## config.mk

```make
export PLATFORM = asap7
export DESIGN_NAME = key_conditioner
export DESIGN_NICKNAME = d
export VERILOG_FILES = /design/src/rtl/key_cond_pkg.sv /design/src/rtl/key_cond_channel.sv /design/src/rtl/key_conditioner.sv
export SDC_FILE = /design/constraint.sdc
export NUM_CORES = 1
export LEC_CHECK = 0
export BUFFER_PORTS_ARGS = -buffer_cell BUFx2_ASAP7_75t_R
export CAP_MARGIN = 20
export CORE_MARGIN = 1
export CORE_UTILIZATION = 35
export CORNER = WC
export DETAILED_ROUTE_END_ITERATION = 7
export GPL_TIMING_DRIVEN = 0
export REMOVE_ABC_BUFFERS = 1
export SLEW_MARGIN = 20
export SYNTH_ARGS = -nofsm -noshare
export SYNTH_HDL_FRONTEND = slang
export SYNTH_SLANG_ARGS = --single-unit
```

## constraint.sdc

```tcl
# times in ps, capacitances in fF
create_clock -name clk_i -period 510 [get_ports clk_i]
set_input_delay 102 -clock clk_i [delete_from_list [all_inputs] [get_ports clk_i]]
set_output_delay 102 -clock clk_i [all_outputs]
set_load 1 [all_outputs]
```

## src/rtl/key_cond_pkg.sv

```systemverilog
// Shared types and helpers for the key_conditioner block.
package key_cond_pkg;

   typedef enum logic [1:0] {IDLE, HELD, DELAY, REPEAT} key_state_e;

   localparam int unsigned PRESS_CNT_W = 8;

   // Bits needed to count 0..max_val-1, never less than one.
   function automatic int unsigned cnt_width(input int unsigned max_val);
      return (max_val <= 1) ? 1 : $clog2(max_val);
   endfunction

endpackage

```

## src/rtl/key_cond_channel.sv

```systemverilog
// One key channel: 2-FF synchroniser, tick-sampled debounce, edge pulses and
// the auto-repeat state machine.
module key_cond_channel
   import key_cond_pkg::*;
#(
   parameter int unsigned stable_cnt_p   = 4,
   parameter int unsigned repeat_delay_p = 24,
   parameter int unsigned repeat_rate_p  = 6
) (
   input  logic clk_i,
   input  logic reset_n_i,
   input  logic key_i,
   input  logic tick_i,
   input  logic repeat_en_i,
   output logic level_o,
   output logic press_o,
   output logic release_o,
   output logic event_o
);

   localparam int unsigned DebW   = cnt_width(stable_cnt_p);
   localparam int unsigned RptMax = (repeat_delay_p > repeat_rate_p) ? repeat_delay_p : repeat_rate_p;
   localparam int unsigned RptW   = cnt_width(RptMax);
   localparam logic [DebW-1:0] DebLast   = DebW'(stable_cnt_p - 1);
   localparam logic [RptW-1:0] DelayLast = RptW'(repeat_delay_p - 1);
   localparam logic [RptW-1:0] RateLast  = RptW'(repeat_rate_p - 1);

   logic            r_sync1, r_sync2, r_level, r_press, r_release, r_event;
   logic [DebW-1:0] r_dcnt;
   logic [RptW-1:0] r_rcnt, w_rcnt_n;
   key_state_e      r_state, w_state_n;
   logic            w_flip, w_rise, w_fall, w_event_n;

   // Level flips on the stable_cnt_p-th consecutive differing tick sample.
   assign w_flip = tick_i && (r_sync2 != r_level) && (r_dcnt == DebLast);
   assign w_rise = w_flip && !r_level;
   assign w_fall = w_flip && r_level;

   always_ff @(posedge clk_i or negedge reset_n_i) begin
      if (!reset_n_i) begin
         r_sync1   <= 1'b0;
         r_sync2   <= 1'b0;
         r_level   <= 1'b0;
         r_dcnt    <= '0;
         r_press   <= 1'b0;
         r_release <= 1'b0;
      end else begin
         r_sync1   <= key_i;
         r_sync2   <= r_sync1;
         r_press   <= w_rise;
         r_release <= w_fall;
         if (tick_i) begin
            if ((r_sync2 == r_level) || w_flip) r_dcnt <= '0;
            else                                r_dcnt <= r_dcnt + DebW'(1);
            if (w_flip) r_level <= ~r_level;
         end
      end
   end

   // Release takes priority over any repeat expiry on the same tick.
   always_comb begin
      w_state_n = r_state;
      w_rcnt_n  = r_rcnt;
      w_event_n = 1'b0;
      if (w_fall) begin
         w_state_n = IDLE;
         w_rcnt_n  = '0;
      end else begin
         case (r_state)
            IDLE: begin
               if (w_rise) begin
                  w_state_n = repeat_en_i ? DELAY : HELD;
                  w_rcnt_n  = '0;
                  w_event_n = 1'b1;
               end
            end
            HELD: w_state_n = HELD;
            DELAY: begin
               if (tick_i) begin
                  if (r_rcnt == DelayLast) begin
                     w_state_n = REPEAT;
                     w_rcnt_n  = '0;
                     w_event_n = 1'b1;
                  end else begin
                     w_rcnt_n = r_rcnt + RptW'(1);
                  end
               end
            end
            REPEAT: begin
               if (tick_i) begin
                  if (r_rcnt == RateLast) begin
                     w_rcnt_n  = '0;
                     w_event_n = 1'b1;
                  end else begin
                     w_rcnt_n = r_rcnt + RptW'(1);
                  end
               end
            end
            default: w_state_n = IDLE;
         endcase
      end
   end

   always_ff @(posedge clk_i or negedge reset_n_i) begin
      if (!reset_n_i) begin
         r_state <= IDLE;
         r_rcnt  <= '0;
         r_event <= 1'b0;
      end else begin
         r_state <= w_state_n;
         r_rcnt  <= w_rcnt_n;
         r_event <= w_event_n;
      end
   end

   assign level_o   = r_level;
   assign press_o   = r_press;
   assign release_o = r_release;
   assign event_o   = r_event;

endmodule

```

## src/rtl/key_conditioner.sv

```systemverilog
// N-channel push-button front end: shared sample-tick divider plus per-channel
// conditioning. Optional per-channel press counters under KEY_CONDITIONER_STATS_EN.
module key_conditioner
   import key_cond_pkg::*;
#(
   parameter int unsigned            channels_p     = 5,
   parameter int unsigned            sample_div_p   = 50000,
   parameter int unsigned            stable_cnt_p   = 4,
   parameter int unsigned            repeat_delay_p = 24,
   parameter int unsigned            repeat_rate_p  = 6,
   parameter logic [channels_p-1:0]  repeat_mask_p  = '0,
   parameter bit                     active_low_p   = 1'b0
) (
   input  logic                  clk_i,
   input  logic                  reset_n_i,
   input  logic [channels_p-1:0] keys_i,
   output logic [channels_p-1:0] level_o,
   output logic [channels_p-1:0] press_o,
   output logic [channels_p-1:0] release_o,
   output logic [channels_p-1:0] event_o,
   output logic                  tick_o
`ifdef KEY_CONDITIONER_STATS_EN
   ,
   input  logic                              stats_clr_i,
   output logic [channels_p*PRESS_CNT_W-1:0] press_count_o
`endif
);

   localparam int unsigned     DivW    = cnt_width(sample_div_p);
   localparam logic [DivW-1:0] DivLast = DivW'(sample_div_p - 1);
   localparam logic [DivW-1:0] DivPre  = DivW'(sample_div_p - 2);

   logic [DivW-1:0]       r_div;
   logic                  r_tick;
   logic [channels_p-1:0] w_keys;

   // r_tick is high exactly while r_div sits at its last count.
   always_ff @(posedge clk_i or negedge reset_n_i) begin
      if (!reset_n_i) begin
         r_div  <= '0;
         r_tick <= 1'b0;
      end else begin
         r_div  <= (r_div == DivLast) ? '0 : r_div + DivW'(1);
         r_tick <= (r_div == DivPre);
      end
   end

   assign tick_o = r_tick;
   assign w_keys = active_low_p ? ~keys_i : keys_i;

   for (genvar g = 0; g < int'(channels_p); g++) begin : g_ch
      key_cond_channel #(
         .stable_cnt_p   (stable_cnt_p),
         .repeat_delay_p (repeat_delay_p),
         .repeat_rate_p  (repeat_rate_p)
      ) u_ch (
         .clk_i       (clk_i),
         .reset_n_i   (reset_n_i),
         .key_i       (w_keys[g]),
         .tick_i      (r_tick),
         .repeat_en_i (repeat_mask_p[g]),
         .level_o     (level_o[g]),
         .press_o     (press_o[g]),
         .release_o   (release_o[g]),
         .event_o     (event_o[g])
      );
   end

`ifdef KEY_CONDITIONER_STATS_EN
   logic [channels_p-1:0][PRESS_CNT_W-1:0] r_press_cnt;

   // Saturating press counters; a clear beats a same-cycle increment.
   always_ff @(posedge clk_i or negedge reset_n_i) begin
      if (!reset_n_i) begin
         r_press_cnt <= '0;
      end else if (stats_clr_i) begin
         r_press_cnt <= '0;
      end else begin
         for (int c = 0; c < int'(channels_p); c++) begin
            if (press_o[c] && (r_press_cnt[c] != {PRESS_CNT_W{1'b1}}))
               r_press_cnt[c] <= r_press_cnt[c] + PRESS_CNT_W'(1);
         end
      end
   end

   assign press_count_o = r_press_cnt;
`endif

endmodule

```

---- Yosys cells after proc, flatten, opt, wreduce, memory -nomap -nowiden ----
Cells that the tools add are included.
cells by class
  add/subtract/negate cells ............... 11
  equal/unequal tests ..................... 62
  muxes and demuxes ....................... 101
  bitwise operators ....................... 5
  reductions and logical operators ........ 60
operators with widths
  kind                                                    count
  2-to-1 mux 5 bit                                        30
  one-hot mux 5 bit (3 select lines)                      5
  2-to-1 mux 2 bit                                        25
  AND reduction 4 bit                                     10
  nonzero test 4 bit                                      10
  == test 16 bit (second input constant)                  2
  == test 2 bit (second input constant)                   15
  2-to-1 mux 1 bit                                        30
  inequality test 3 x 1 -> 1 bit (second input constant)  10
  inequality test 3 x 2 -> 1 bit (second input constant)  10
  one-hot mux 2 bit (3 select lines)                      5
  adder 5 x 1 -> 5 bit (second input constant)            5
  == test 5 x 3 -> 1 bit (second input constant)          5
  == test 5 bit (second input constant)                   5
  logical AND 1 bit                                       20
  adder 16 x 1 -> 16 bit (second input constant)          1
  2-to-1 mux 16 bit                                       1
  one-hot mux 1 bit (3 select lines)                      5
  adder 2 x 1 -> 2 bit (second input constant)            5
  == test 2 x 1 -> 1 bit (second input constant)          5
  logical NOT 2 bit                                       5
  AND reduction 2 bit                                     5
  == test 1 bit                                           5
  logical NOT 1 bit                                       5
  3 further kinds                                         15
storage, ports and cells
  bits in registers ....................... 92
  input port bits ......................... 7
  output and inout bits ................... 21
  logic and storage cells ................. 286

---- Logic depth before layout (Yosys ltp) ----
Gate-level depths: netlist (run 1).
  depth after elaboration ................. 7
  gate-level depth with buffers ........... 7
  depth with buffers taken out ............ 5

---- Cells and area by module ----
From an unflattened synthesis (run 1), not the netlist that was laid out.
unflattened totals
  cells, all modules ...................... 549
  area, all modules ....................... 76.560 um2
by module, submodules not included
  module            times used  cells each  area each (um2)  sequential area each (um2)
  key_cond_channel  5           95          12.874           5.686
  key_conditioner   1           74          12.189           6.444

---- Least setup slack after synthesis (run 1) ----
No wires, ideal clock.
  kind .................................... register to register
  start point ............................. register r_div[0]
  end point ............................... register r_div[14]
  library setup time ...................... 32.4 ps
  arrival ................................. 490.6 ps
  required time ........................... 477.6 ps
  path slack .............................. -13.1 ps
  cell stages (with the launch flop) ...... 7
  path buffers ............................ 1
  period minus slack after synthesis ...... 523.1 ps
  cell sequence ........................... DFFASRHQNx1 OR5x2 OR5x2 OR5x1 OAI21x1 OA211x2 BUFx6f
on the way
  cells in the longest elaborated chain, start to end .. 2
  elaborated cells on any way between the ends .. 3
  classes of those cells .................. 1 x add/sub; 1 x eq/ne; 1 x mux
RTL lines
  what                                                      line                   source
  from (decl)                                               key_conditioner.sv:33  logic [DivW-1:0] r_div;
  from (signal assigned)                                    key_conditioner.sv:43  r_div <= (r_div == DivLast) ? '0 : r_div + DivW'(1);
  adder 16 x 1 -> 16 bit or == test 16 bit (tied branches)  key_conditioner.sv:43
  2-to-1 mux 16 bit (*)                                     key_conditioner.sv:43
Every way passes the cells marked *; elsewhere a longest branch is shown, timed or not.
A chain may end at the register's enable or synchronous reset.

---- Worst setup path in the final report (run 1) ----
  start point ............................. register r_div[1]
  end point ............................... register r_div[14]
Same word-level chain as after synthesis.

==> impl_metrics.env, run 1 <==
export IMPL_status="finished clean"
export IMPL_grtUsageTotal_pct=5.55
export IMPL_crit_top_cell="OR5x2"
export IMPL_ys_seq_elements=92
export IMPL_slew_limit_headroom_pct=68.9
export IMPL_grt_remaining_overflow=0
export IMPL_detail_route_first_pass_iterations=4
export IMPL_synth_cell_types=34
export IMPL_start_kind="flip-flop"
export IMPL_syn_area_per_cell_um2=0.142
export IMPL_drc_errors=0
export IMPL_design_area_um2=82.8
export IMPL_synthCells=512
export IMPL_rows=53
export IMPL_drt_wl_total_mm=1.18
export IMPL_worstPathCellList="OR5x2 -> OR5x2 -> OR5x1 -> OAI21x1 -> OA211x2"
export IMPL_core_area_um2=206
export IMPL_peakVddDrop_uv=1010
export IMPL_io_pins=28
export IMPL_clock_sinks=92
export IMPL_routedWlPerCell_um=1.62
export IMPL_drt_iter0_drc=130
export IMPL_r2r_cells=5
export IMPL_power_frac_seq_pct=46.5
export IMPL_numCtsBuffers=9
export IMPL_crit_path_top_delay_cell="OR5x2"
export IMPL_rsz0062_at_grt="false"
export IMPL_ctsHtreeMaxLevel=3
export IMPL_n_fill_cell=1011
export IMPL_clock_fmax_ghz=2.02
export IMPL_viasPerCell=6.64
export IMPL_period_share_pct=97.3
export IMPL_crit_fanout=5
export IMPL_grt_pass1_wl_mm=2.00
export IMPL_grt_max_degree=39
export IMPL_layout_nets=625
export IMPL_path_buf_inv=0
export IMPL_crit_type="reg -> reg"
export IMPL_die_area_um2=270
export IMPL_start_util_pct=35.5
export IMPL_worstPathArrival_ps=565
export IMPL_cts_tree="built"
export IMPL_io_buffers=27
export IMPL_hold_path_class="in -> reg"
export IMPL_switching_share_pct=31.8
export IMPL_grt_pass1_vias=4622
export IMPL_die_y_um=16.4
export IMPL_hold_depth=2
export IMPL_max_slew_worst_pin_slew_ps=99.5
export IMPL_power_mw=0.210
export IMPL_fin_worst_skew_ps=7.59
export IMPL_hpwlAfterDp_um=862
export IMPL_worstPathRequired_ps=579
export IMPL_cts_root_buf="BUFx4"
export IMPL_clockBufferDepth=2
export IMPL_finalHoldViolCount=0
export IMPL_powerDensity_mw_per_mm2=2530
export IMPL_intPower_mw=0.142
export IMPL_fin_crit_ps=496
export IMPL_seq_area_frac_synth_pct=47.8
export IMPL_layout_common_cells="DFFASRHQNx1 (92), TIEHIx1 (92), INVx1 (79), BUFx2 (39), AND3x1 (35)"
export IMPL_post_dp_cell_area_um2=80.2
export IMPL_report_final_slew_viol_count=0
export IMPL_setup_viol=0
export IMPL_cp_top_family="simple AND/OR/NAND/NOR gates"
export IMPL_diodes=0
export IMPL_clkTransAtPathRegs_ps=43
export IMPL_p_leak_nw=857
export IMPL_yosys_warnings=1
export IMPL_vias=4839
export IMPL_gp_congestion=0.555
export IMPL_power_switching_mw=0.0668
export IMPL_syn_area_um2=73.0
export IMPL_p_clk_share_pct=47.7
export IMPL_power_frac_comb_pct=5.8
export IMPL_clk_latency_ps=97
export IMPL_cp_depth=5
export IMPL_antenna_left=0
export IMPL_drive_gt1_share_pct=23.6
export IMPL_utilization_pct=40.3
export IMPL_crit_path_end_kind="flip-flop"
export IMPL_dieWidth_um=16.4
export IMPL_fin_setup_tns_ps=0
export IMPL_synthToLayoutAreaGrowth_pct=13.5
export IMPL_critPathMaxStageDelay_ps=107
export IMPL_cap_viol_max_count=0
==> sequential cells by signal, indices dropped and copies added (netlist names), 5 cells and up <==
name,flops
g_ch.u_ch.event_o,5
g_ch.u_ch.r_sync2,5
g_ch.u_ch.level_o,5
g_ch.u_ch.release_o,5
g_ch.u_ch.r_dcnt,10
r_div,16
g_ch.u_ch.r_rcnt,25
g_ch.u_ch.r_state,10
g_ch.u_ch.r_sync1,5
g_ch.u_ch.press_o,5
==> cells by family (layout without fill, tap and decap cells) <==
| group | after synthesis | in the layout | synth area share [%] |
|---|---|---|---|
| AO/OA/AOI/OAI | 107 | 107 | 16.9 |
| XOR/XNOR | 13 | 13 | 2.86 |
| buffers and inverters | 121 | 141 | 8.99 |
| flip-flops | 92 | 92 | 47.8 |
| other | 1 | 92 | 0.0600 |
| AND/OR/NAND/NOR | 178 | 178 | 23.3 |
==> final timing paths <==
path                                       from                endpoint  slack (ps)
setup / recovery                       r_div[1]               r_div[14]          14
hold / removal                        keys_i[1]    g_ch[1].u_ch.r_sync1          24
setup reg to reg                       r_div[1]               r_div[14]          14
hold reg to reg            g_ch[4].u_ch.r_sync1    g_ch[4].u_ch.r_sync2          65
max in group asynchronous             reset_n_i  g_ch[0].u_ch.r_rcnt[4]         379
min in group asynchronous             reset_n_i  g_ch[4].u_ch.r_rcnt[2]          27
==> through the flow <==
stage	hold WS, ps	setup WS, ps	std cells
2_1_floorplan	67.2	-44.8	562
3_3_place_gp	68.4	-129	695
3_5_place_dp	68.2	-31.8	701
4_1_cts	1.79	13.3	728
5_1_grt	13.5	1.48	729
6_report	24.4	13.8	729
==> power groups by stage <==
stage          Sequential (mW)  Combinational, mW  Clock, mW
6_report                0.0975             0.0121      0.100
5_1_grt                 0.0975             0.0132      0.108
3_3_place_gp             0.101            0.00993          0
2_1_floorplan            0.101            0.00596          0
4_1_cts                 0.0975             0.0120      0.103
3_5_place_dp             0.101             0.0115          0
==> area by class of cell <==
| type | instances | area, um2 | share of cell area, % |
|---|---|---|---|
| clock buffer | 12 | 1.40 | 1.69 |
| clock inverter | 4 | 0.365 | 0.440 |
| inverter | 80 | 3.51 | 4.24 |
| multi-input combinational | 298 | 31.5 | 38.0 |
| sequential | 92 | 34.9 | 42.1 |
| tap | 106 | 3.09 | 3.73 |
| tie | 92 | 4.02 | 4.86 |
| timing repair buffer | 45 | 4.08 | 4.93 |
==> repair_timing <==
item,in CTS,in global routing
hold endpoints to repair,5,6
resized for setup,1,0
setup buffers,6,0
hold buffers,5,1
setup endpoints to repair,7,0
==> cell usage after synthesis <==
library cell,number,area share [%]
AO33x2,1,0.20
AND2x2,13,1.6
AO32x1,8,1.3
AND4x1,17,2.4
OAI21x1,15,2.4
TIEHIx1,1,0.060
OA21x2,20,2.8
AO22x1,5,0.90
OA31x2,5,1.5
DFFASRHQNx1,92,48
OR3x1,30,3.6
OR2x2,12,1.4
AND5x1,2,0.32
XNOR2x2,1,0.22
OA22x2,2,0.40
NOR2x1,25,3.0
BUFx6f,1,0.20
NAND3x1,1,0.22
OA211x2,13,2.1
BUFx2,40,4.0
OR4x1,9,1.3
OA33x2,1,0.20
AO221x1,4,0.80
INVx1,80,4.8
AND3x1,35,4.2
NOR3x1,8,1.8
OAI22x1,3,0.60
XOR2x2,12,2.6
NAND2x1,15,1.8
AOI21x1,5,0.80
AO21x1,25,3.0
OR5x1,6,0.96
OR5x2,3,0.54
OR2x4,2,0.32
==> worst reg2reg max path: cells and delay by family (launching register included) <==
kind | cells | stage delay [ps]
and+or+nand+nor | 3 | 302
AOI/OAI and AO/OA | 2 | 65
DFF | 1 | 102
==> per-layer routing <==
layer / GRT usage, % / vias to the layer above / wire length, um
M1: - / 1861 / -
M2: 11.8 / 2746 / 454
M3: 11.9 / 203 / 621
M4: 1.74 / 29 / 76
M5: 1.61 / 0 / 27
M6: 0 / 0 / 0
M7: 0 / - / 0
Note: power is estimated with default switching activity, not from simulation.
==> run 2: changes to the inputs <==
--- a/config.mk
+++ b/config.mk
@@ -14,5 +14,5 @@
 export GPL_TIMING_DRIVEN = 0
 export REMOVE_ABC_BUFFERS = 1
-export SLEW_MARGIN = 20
+export SLEW_MARGIN = 5
 export SYNTH_ARGS = -nofsm -noshare
 export SYNTH_HDL_FRONTEND = slang
==> constraint.sdc (replaced) <==
# times in ps, capacitances in fF
create_clock -name clk_i -period 510 [get_ports clk_i]
set_input_delay 0 -clock clk_i [delete_from_list [all_inputs] [get_ports clk_i]]
set_output_delay 0 -clock clk_i [all_outputs]
set_load 1 [all_outputs]
==> run 2 against run 1 <==
Effect of this change: maximum frequency decreased by 0.27%; die area unchanged; sequential power about the same; total power decreased by 2.8%; core utilization increased by 0.88 points; routed wire length increased by 1.1%; setup slack got worse by 1.4 ps; non-clock buffer count increased by 25; sequential cell count unchanged; count of clock-buffer cells in the layout decreased by 2.
==> impl_metrics.env, run 2 (same netlist as run 1, synthesis figures left out) <==
export IMPL_fin_cells=753
export IMPL_crit_fanout=5
export IMPL_powerDensity_mw_per_mm2=2410
export IMPL_cap_viol_max_count=0
export IMPL_core_area_um2=206
export IMPL_worstPathArrival_ps=566
export IMPL_cts_tree="built"
export IMPL_fin_crit_ps=498
export IMPL_drc_errors=0
export IMPL_layout_common_cells="DFFASRHQNx1 (92), TIEHIx1 (92), INVx1 (80), BUFx2 (63), AND3x1 (35)"
export IMPL_fin_worst_skew_ps=6.89
export IMPL_grt_max_degree=38
export IMPL_hpwlAfterDp_um=864
export IMPL_routedWlPerCell_um=1.58
export IMPL_utilization_pct=41.2
export IMPL_n_fill_cell=1013
export IMPL_antenna_left=0
export IMPL_cts_resized=0
export IMPL_clk_latency_ps=96
export IMPL_clkTransAtPathRegs_ps=42
export IMPL_ctsHtreeMaxLevel=3
export IMPL_layout_nets=650
export IMPL_finalHoldViolCount=0
export IMPL_max_slew_worst_pin_slew_ps=153
export IMPL_setup_viol=0
export IMPL_grt_remaining_overflow=0
export IMPL_clock_sinks=92
export IMPL_hold_path_class="in -> async"
export IMPL_diodes=0
export IMPL_io_buffers=27
export IMPL_crit_type="reg -> reg"
export IMPL_start_kind="flip-flop"
export IMPL_peakVddDrop_uv=957
export IMPL_cts_root_buf="BUFx4"
export IMPL_reg_top3="g_ch.u_ch.r_rcnt x25, r_div x16"
export IMPL_gp_congestion=0.555
export IMPL_r2r_slack_ps=12
export IMPL_grt_pass1_vias=4734
export IMPL_design_area_um2=84.6
export IMPL_viasPerCell=6.59
export IMPL_grtUsageTotal_pct=5.63
export IMPL_die_area_um2=270
export IMPL_vias=4962
export IMPL_rsz0062_at_grt="false"
export IMPL_slew_limit_headroom_pct=52.1
export IMPL_drt_iter0_drc=110
export IMPL_synthToLayoutAreaGrowth_pct=16.0
export IMPL_crit_path_end_kind="flip-flop"
export IMPL_dieWidth_um=16.4
export IMPL_largest_register="g_ch.u_ch.r_rcnt"
export IMPL_clockBufferDepth=2
export IMPL_grt_pass1_wl_mm=2.02
export IMPL_fin_setup_tns_ps=0
export IMPL_start_util_pct=35.5
export IMPL_drive_gt1_share_pct=26.3
export IMPL_drt_wl_total_mm=1.19
export IMPL_clock_fmax_ghz=2.01
export IMPL_status="finished clean"
export IMPL_detail_route_first_pass_iterations=3
export IMPL_numCtsBuffers=9
export IMPL_worstPathRequired_ps=579
export IMPL_io_pins=28
export IMPL_rows=53
export IMPL_report_final_slew_viol_count=0
export IMPL_p_leak_nw=876
export IMPL_post_dp_cell_area_um2=80.2
export IMPL_largest_reg_flops=25
export IMPL_placed_cells=701
export IMPL_period_share_pct=97.6
export IMPL_die_y_um=16.4
## run 2: cell type report
| type | instances | area [um2] | area share (%) |
|---|---|---|---|
| flip-flops and latches | 92 | 34.9 | 41.2 |
| multi-input cells | 298 | 31.5 | 37.2 |
| repair buffers | 70 | 5.92 | 6.99 |
| tie cells | 92 | 4.02 | 4.75 |
| inverters | 80 | 3.50 | 4.13 |
| well taps | 106 | 3.09 | 3.65 |
| clock buffers | 10 | 1.12 | 1.33 |
| clock inverters | 5 | 0.627 | 0.741 |
## run 2: stage by stage
| step | hold WS (ps) | power, mW | setup slack, ps |
|---|---|---|---|
| global placement | 6.82 | 0.111 | -129 |
| detailed placement | 6.91 | 0.112 | -27.7 |
| floorplan | -28.2 | 0.107 | -44.8 |
| CTS | 16.5 | 0.207 | 0.545 |
| finish | 21.2 | 0.204 | 12.4 |
| global route | 16.5 | 0.213 | 0.172 |
## run 2: timing repair
| action | 4_1_cts | 5_1_grt |
|---|---|---|
| hold buffers | 31 | 0 |
| pin swaps | 1 | 0 |
| setup buffers | 5 | 1 |
| hold endpoints to repair | 97 | 0 |
| setup endpoints to repair | 6 | 1 |
## run 2: worst paths after layout
check                                     startpoint  cells past startpoint                      to
worst max-delay path                        r_div[1]                      5               r_div[14]
worst min-delay path                       reset_n_i                      6  g_ch[4].u_ch.r_rcnt[0]
worst max register to register              r_div[1]                      5               r_div[14]
worst min register to register  g_ch[4].u_ch.r_sync1                      1    g_ch[4].u_ch.r_sync2
max in group asynchronous                  reset_n_i                      6  g_ch[0].u_ch.r_rcnt[1]
min in group clk_i                         keys_i[2]                      6    g_ch[2].u_ch.r_sync1
## run 2: routing by layer
layer / track usage [%] / vias up / share of wire, % / routed length (um)
M1: - / 1910 / - / -
M2: 12.1 / 2841 / 39 / 462
M3: 12.1 / 183 / 53 / 632
M4: 1.86 / 28 / 6.3 / 75
M5: 1.42 / 0 / 1.8 / 22
M6: 0 / 0 / 0 / 0
M7: 0 / - / 0 / 0
## run 2: critical path: stages (launching register included)
cell and delay (ps):
DFFASRHQNx1 104, OR5x2 105, OR5x2 106, OR5x1 89, OAI21x1 22, OA211x2 43
## run 2: where the power goes
| group | internal (mW) | switching (mW) | leakage [nW] |
|---|---|---|---|
| registers | 0.0965 | 0.000839 | 176 |
| logic | 0.00481 | 0.00909 | 675 |
| clock network | 0.0353 | 0.0564 | 25.6 |
==> run 3: changes to the inputs <==
--- a/config.mk
+++ b/config.mk
@@ -6,5 +6,5 @@
 export NUM_CORES = 1
 export LEC_CHECK = 0
-export BUFFER_PORTS_ARGS = -buffer_cell BUFx2_ASAP7_75t_R
+export ABC_AREA = 1
 export CAP_MARGIN = 20
 export CORE_MARGIN = 1
@@ -12,4 +12,5 @@
 export CORNER = WC
 export DETAILED_ROUTE_END_ITERATION = 7
+export DONT_BUFFER_PORTS = 1
 export GPL_TIMING_DRIVEN = 0
 export REMOVE_ABC_BUFFERS = 1
==> constraint.sdc (replaced) <==
# times in ps, capacitances in fF
create_clock -name clk_i -period 510 [get_ports clk_i]
set_input_delay 76.5 -clock clk_i [delete_from_list [all_inputs] [get_ports clk_i]]
set_output_delay 76.5 -clock clk_i [all_outputs]
set_load 1 [all_outputs]
==> run 3 against run 2 <==
Effect of this change: the flow now finishes with violations (negative hold slack); cell count is 14% higher; non-clock buffer count is 50 lower; setup slack better by 23 ps.
==> impl_metrics.env, run 3 <==
export IMPL_status="finished with violations"
export IMPL_violations="negative hold slack"
export IMPL_layout_common_cells="INVx1 (111), DFFASRHQNx1 (92), TIEHIx1 (92), OAI21x1 (75), NOR2x1 (67)"
export IMPL_fin_worst_skew_ps=7.45
export IMPL_synthArstFlopShare_pct=100
export IMPL_reg_top3="g_ch.u_ch.r_rcnt x25, r_div x16"
export IMPL_synth_flop_cell="DFFASRHQNx1"
export IMPL_seq_area_frac_synth_pct=39.3
export IMPL_synthToLayoutAreaGrowth_pct=8.90
export IMPL_synth_top_cell_area_share_pct=39.3
export IMPL_peakVddDrop_uv=869
export IMPL_p_leak_nw=990
export IMPL_synth_cell_types=27
export IMPL_clock_fmax_ghz=2.11
export IMPL_rr_startpoint="tick_o"
export IMPL_intPower_mw=0.145
export IMPL_dieWidth_um=17.9
export IMPL_drive_gt1_share_pct=17.5
export IMPL_p_clk_share_pct=49.0
export IMPL_synthCells=652
export IMPL_io_pins=28
export IMPL_hold_path_class="in -> async"
export IMPL_cts_hold_buffers_added=16
export IMPL_switching_share_pct=31.3
export IMPL_power_frac_seq_pct=45.8
export IMPL_core_area_um2=249
export IMPL_start_util_pct=35.7
export IMPL_worstPathArrival_ps=543
export IMPL_clockBufferDepth=2
export IMPL_syn_area_per_cell_um2=0.136
export IMPL_numCtsBuffers=9
export IMPL_die_y_um=17.9
export IMPL_vias=5108
export IMPL_finalHoldViolCount=3
export IMPL_layout_commonest_cell="INVx1"
export IMPL_antenna_left=0
export IMPL_worstPathCellList="BUFx6f -> INVx1 -> NAND2x2 -> AND2x2 -> OAI21x1 -> NAND2x2 -> INVx2 -> AOI21x1"
export IMPL_largest_reg_flops=25
export IMPL_yosysMostFrequentCell="INVx1"
export IMPL_crit_path_top_delay_cell="DFFASRHQNx1"
export IMPL_grt_max_degree=93
export IMPL_max_slew_worst_pin_slew_ps=299
export IMPL_netlist_top_cells_count="INVx1 (111), DFFASRHQNx1 (92), OAI21x1 (75)"
export IMPL_drt_iter0_drc=75
export IMPL_fin_crit_ps=475
export IMPL_gp_congestion=0.545
export IMPL_power_switching_mw=0.0665
export IMPL_cap_viol_max_count=0
export IMPL_powerDensity_mw_per_mm2=2200
export IMPL_grtUsageTotal_pct=5.36
export IMPL_n_fill_cell=1247
export IMPL_drt_wl_total_mm=1.32
export IMPL_clkTransAtPathRegs_ps=42
export IMPL_start_kind="flip-flop"
export IMPL_worstPathRequired_ps=578
export IMPL_r2r_cells=8
export IMPL_yosys_area_top_type="DFFASRHQNx1"
export IMPL_ys_seq_elements=92
export IMPL_grt_pass1_vias=4956
export IMPL_clk_latency_ps=98
export IMPL_cts_setup_buffers=0
export IMPL_cts_tree="built"
export IMPL_hpwlAfterDp_mm=1.01
export IMPL_power_frac_comb_pct=5.3
export IMPL_viasPerCell=5.96
export IMPL_report_final_slew_viol_count=0
export IMPL_layout_nets=743
export IMPL_largest_register="g_ch.u_ch.r_rcnt"
export IMPL_yosys_top_cells_area="DFFASRHQNx1 (39%), OAI21x1 (9.9%), NOR2x1 (6.6%), NAND2x1 (5.7%), XOR2x2 (5.6%)"
export IMPL_die_area_um2=321
export IMPL_routedWlPerCell_um=1.54
export IMPL_grt_pass1_wl_mm=2.28
export IMPL_startpoint="tick_o"
export IMPL_drc_errors=0
export IMPL_rows=58
export IMPL_crit_path_end_kind="flip-flop"
export IMPL_r2r_slack_ps=35
export IMPL_whs_ps=-0.842
export IMPL_slew_limit_headroom_pct=6.67
export IMPL_diodes=0
export IMPL_grt_remaining_overflow=0
export IMPL_critPathMaxStageDelay_ps=116
export IMPL_rsz0062_at_grt="false"
export IMPL_cts_root_buf="BUFx4"
export IMPL_io_buffers=0
export IMPL_yosys_warnings=1
export IMPL_period_share_pct=93.1
export IMPL_detail_route_first_pass_iterations=4
export IMPL_syn_area_um2=88.6
export IMPL_clock_sinks=92
export IMPL_setup_ws_ps=35.0
export IMPL_ctsHtreeMaxLevel=3
export IMPL_crit_top_cell="NAND2x2"
export IMPL_utilization_pct=38.8
export IMPL_r2r_end="g_ch[0].u_ch.r_rcnt[0]"
export IMPL_crit_fanout=12
export IMPL_setup_viol=0
export IMPL_post_place_ws_ps=36.6
export IMPL_crit_type="reg -> reg"
run 3: cell types whose count changed after synthesis, sizes merged, moves of 14 or more:
cell / before / now
OR2: 14 / 0
NAND2: 15 / 71
OR3: 30 / 1
OA21: 20 / 4
NAND3: 1 / 28
AND3: 35 / 19
AOI21: 5 / 38
XOR2: 12 / 31
NOR2: 25 / 73
OAI21: 15 / 75
INV: 80 / 122
run 3: cell families after synthesis:
kind of cell    count (synthesis)  share of synthesized area [%]
other cells                     1                         0.0493
xor+xnor                       31                           5.61
compound gates                136                           17.2
flops                          92                           39.3
simple gates                  232                           28.1
buf+inv                       160                           9.67
run 3: how the worst max path moves through the flow:
stage                             end  slack [ps]  cells past startpoint
2_1_floorplan  g_ch[0].u_ch.r_rcnt[0]         -72                      7
3_3_place_gp   g_ch[0].u_ch.r_rcnt[0]        -192                      7
3_5_place_dp   g_ch[0].u_ch.r_rcnt[0]          37                      8
4_1_cts        g_ch[0].u_ch.r_rcnt[0]          31                      8
5_1_grt        g_ch[0].u_ch.r_rcnt[0]          16                      8
6_report       g_ch[0].u_ch.r_rcnt[0]          35                      8
run 3: layout make-up:
class / count / area [um2] / area share, %
repair buffers: 20 / 1.72 / 1.78
clock buffers: 12 / 1.50 / 1.56
flip-flops and latches: 92 / 34.9 / 36.1
clock inverters: 4 / 0.350 / 0.362
inverters: 122 / 5.53 / 5.72
tie cells: 92 / 4.02 / 4.17
multi-input cells: 399 / 45.2 / 46.8
well taps: 116 / 3.38 / 3.50
run 3: per-stage QoR:
stage               setup TNS, ps  instances  cell area [um2]  hold WS, ps  total power [mW]
finish                          0        857             96.5       -0.842             0.212
global route                    0        857             96.5         18.7             0.222
CTS                             0        856             96.5         1.96             0.216
detailed placement              0        824             93.3         50.6             0.106
global placement            -3082        821             93.0         50.8             0.106
floorplan                    -436        705             89.6         48.3             0.106
run 3: critical path, delay by kind of cell, from the launching register on:
kind	cells	cell delay [ps]
compound gates	2	51
buf+inv	3	141
flops	1	116
simple gates	3	133
run 3: power groups by stage:
stage                     logic [mW]  clock network (mW)  registers [mW]
after floorplan              0.00583                   0           0.100
after global placement       0.00600                   0           0.100
after detailed placement     0.00602                   0           0.100
after CTS                     0.0111               0.107          0.0971
after global routing          0.0122               0.113          0.0971
final                         0.0112               0.104          0.0971
run 3: metal layers:
layer	wire length (um)	vias to the layer above	track usage, %	part of all wire (%)
M1	-	2076	-	-
M2	560	2892	12.6	42
M3	665	116	10.7	50
M4	67	24	1.35	5.1
M5	26	0	1.57	2.0
M6	0	0	0	0
M7	0	-	0	0
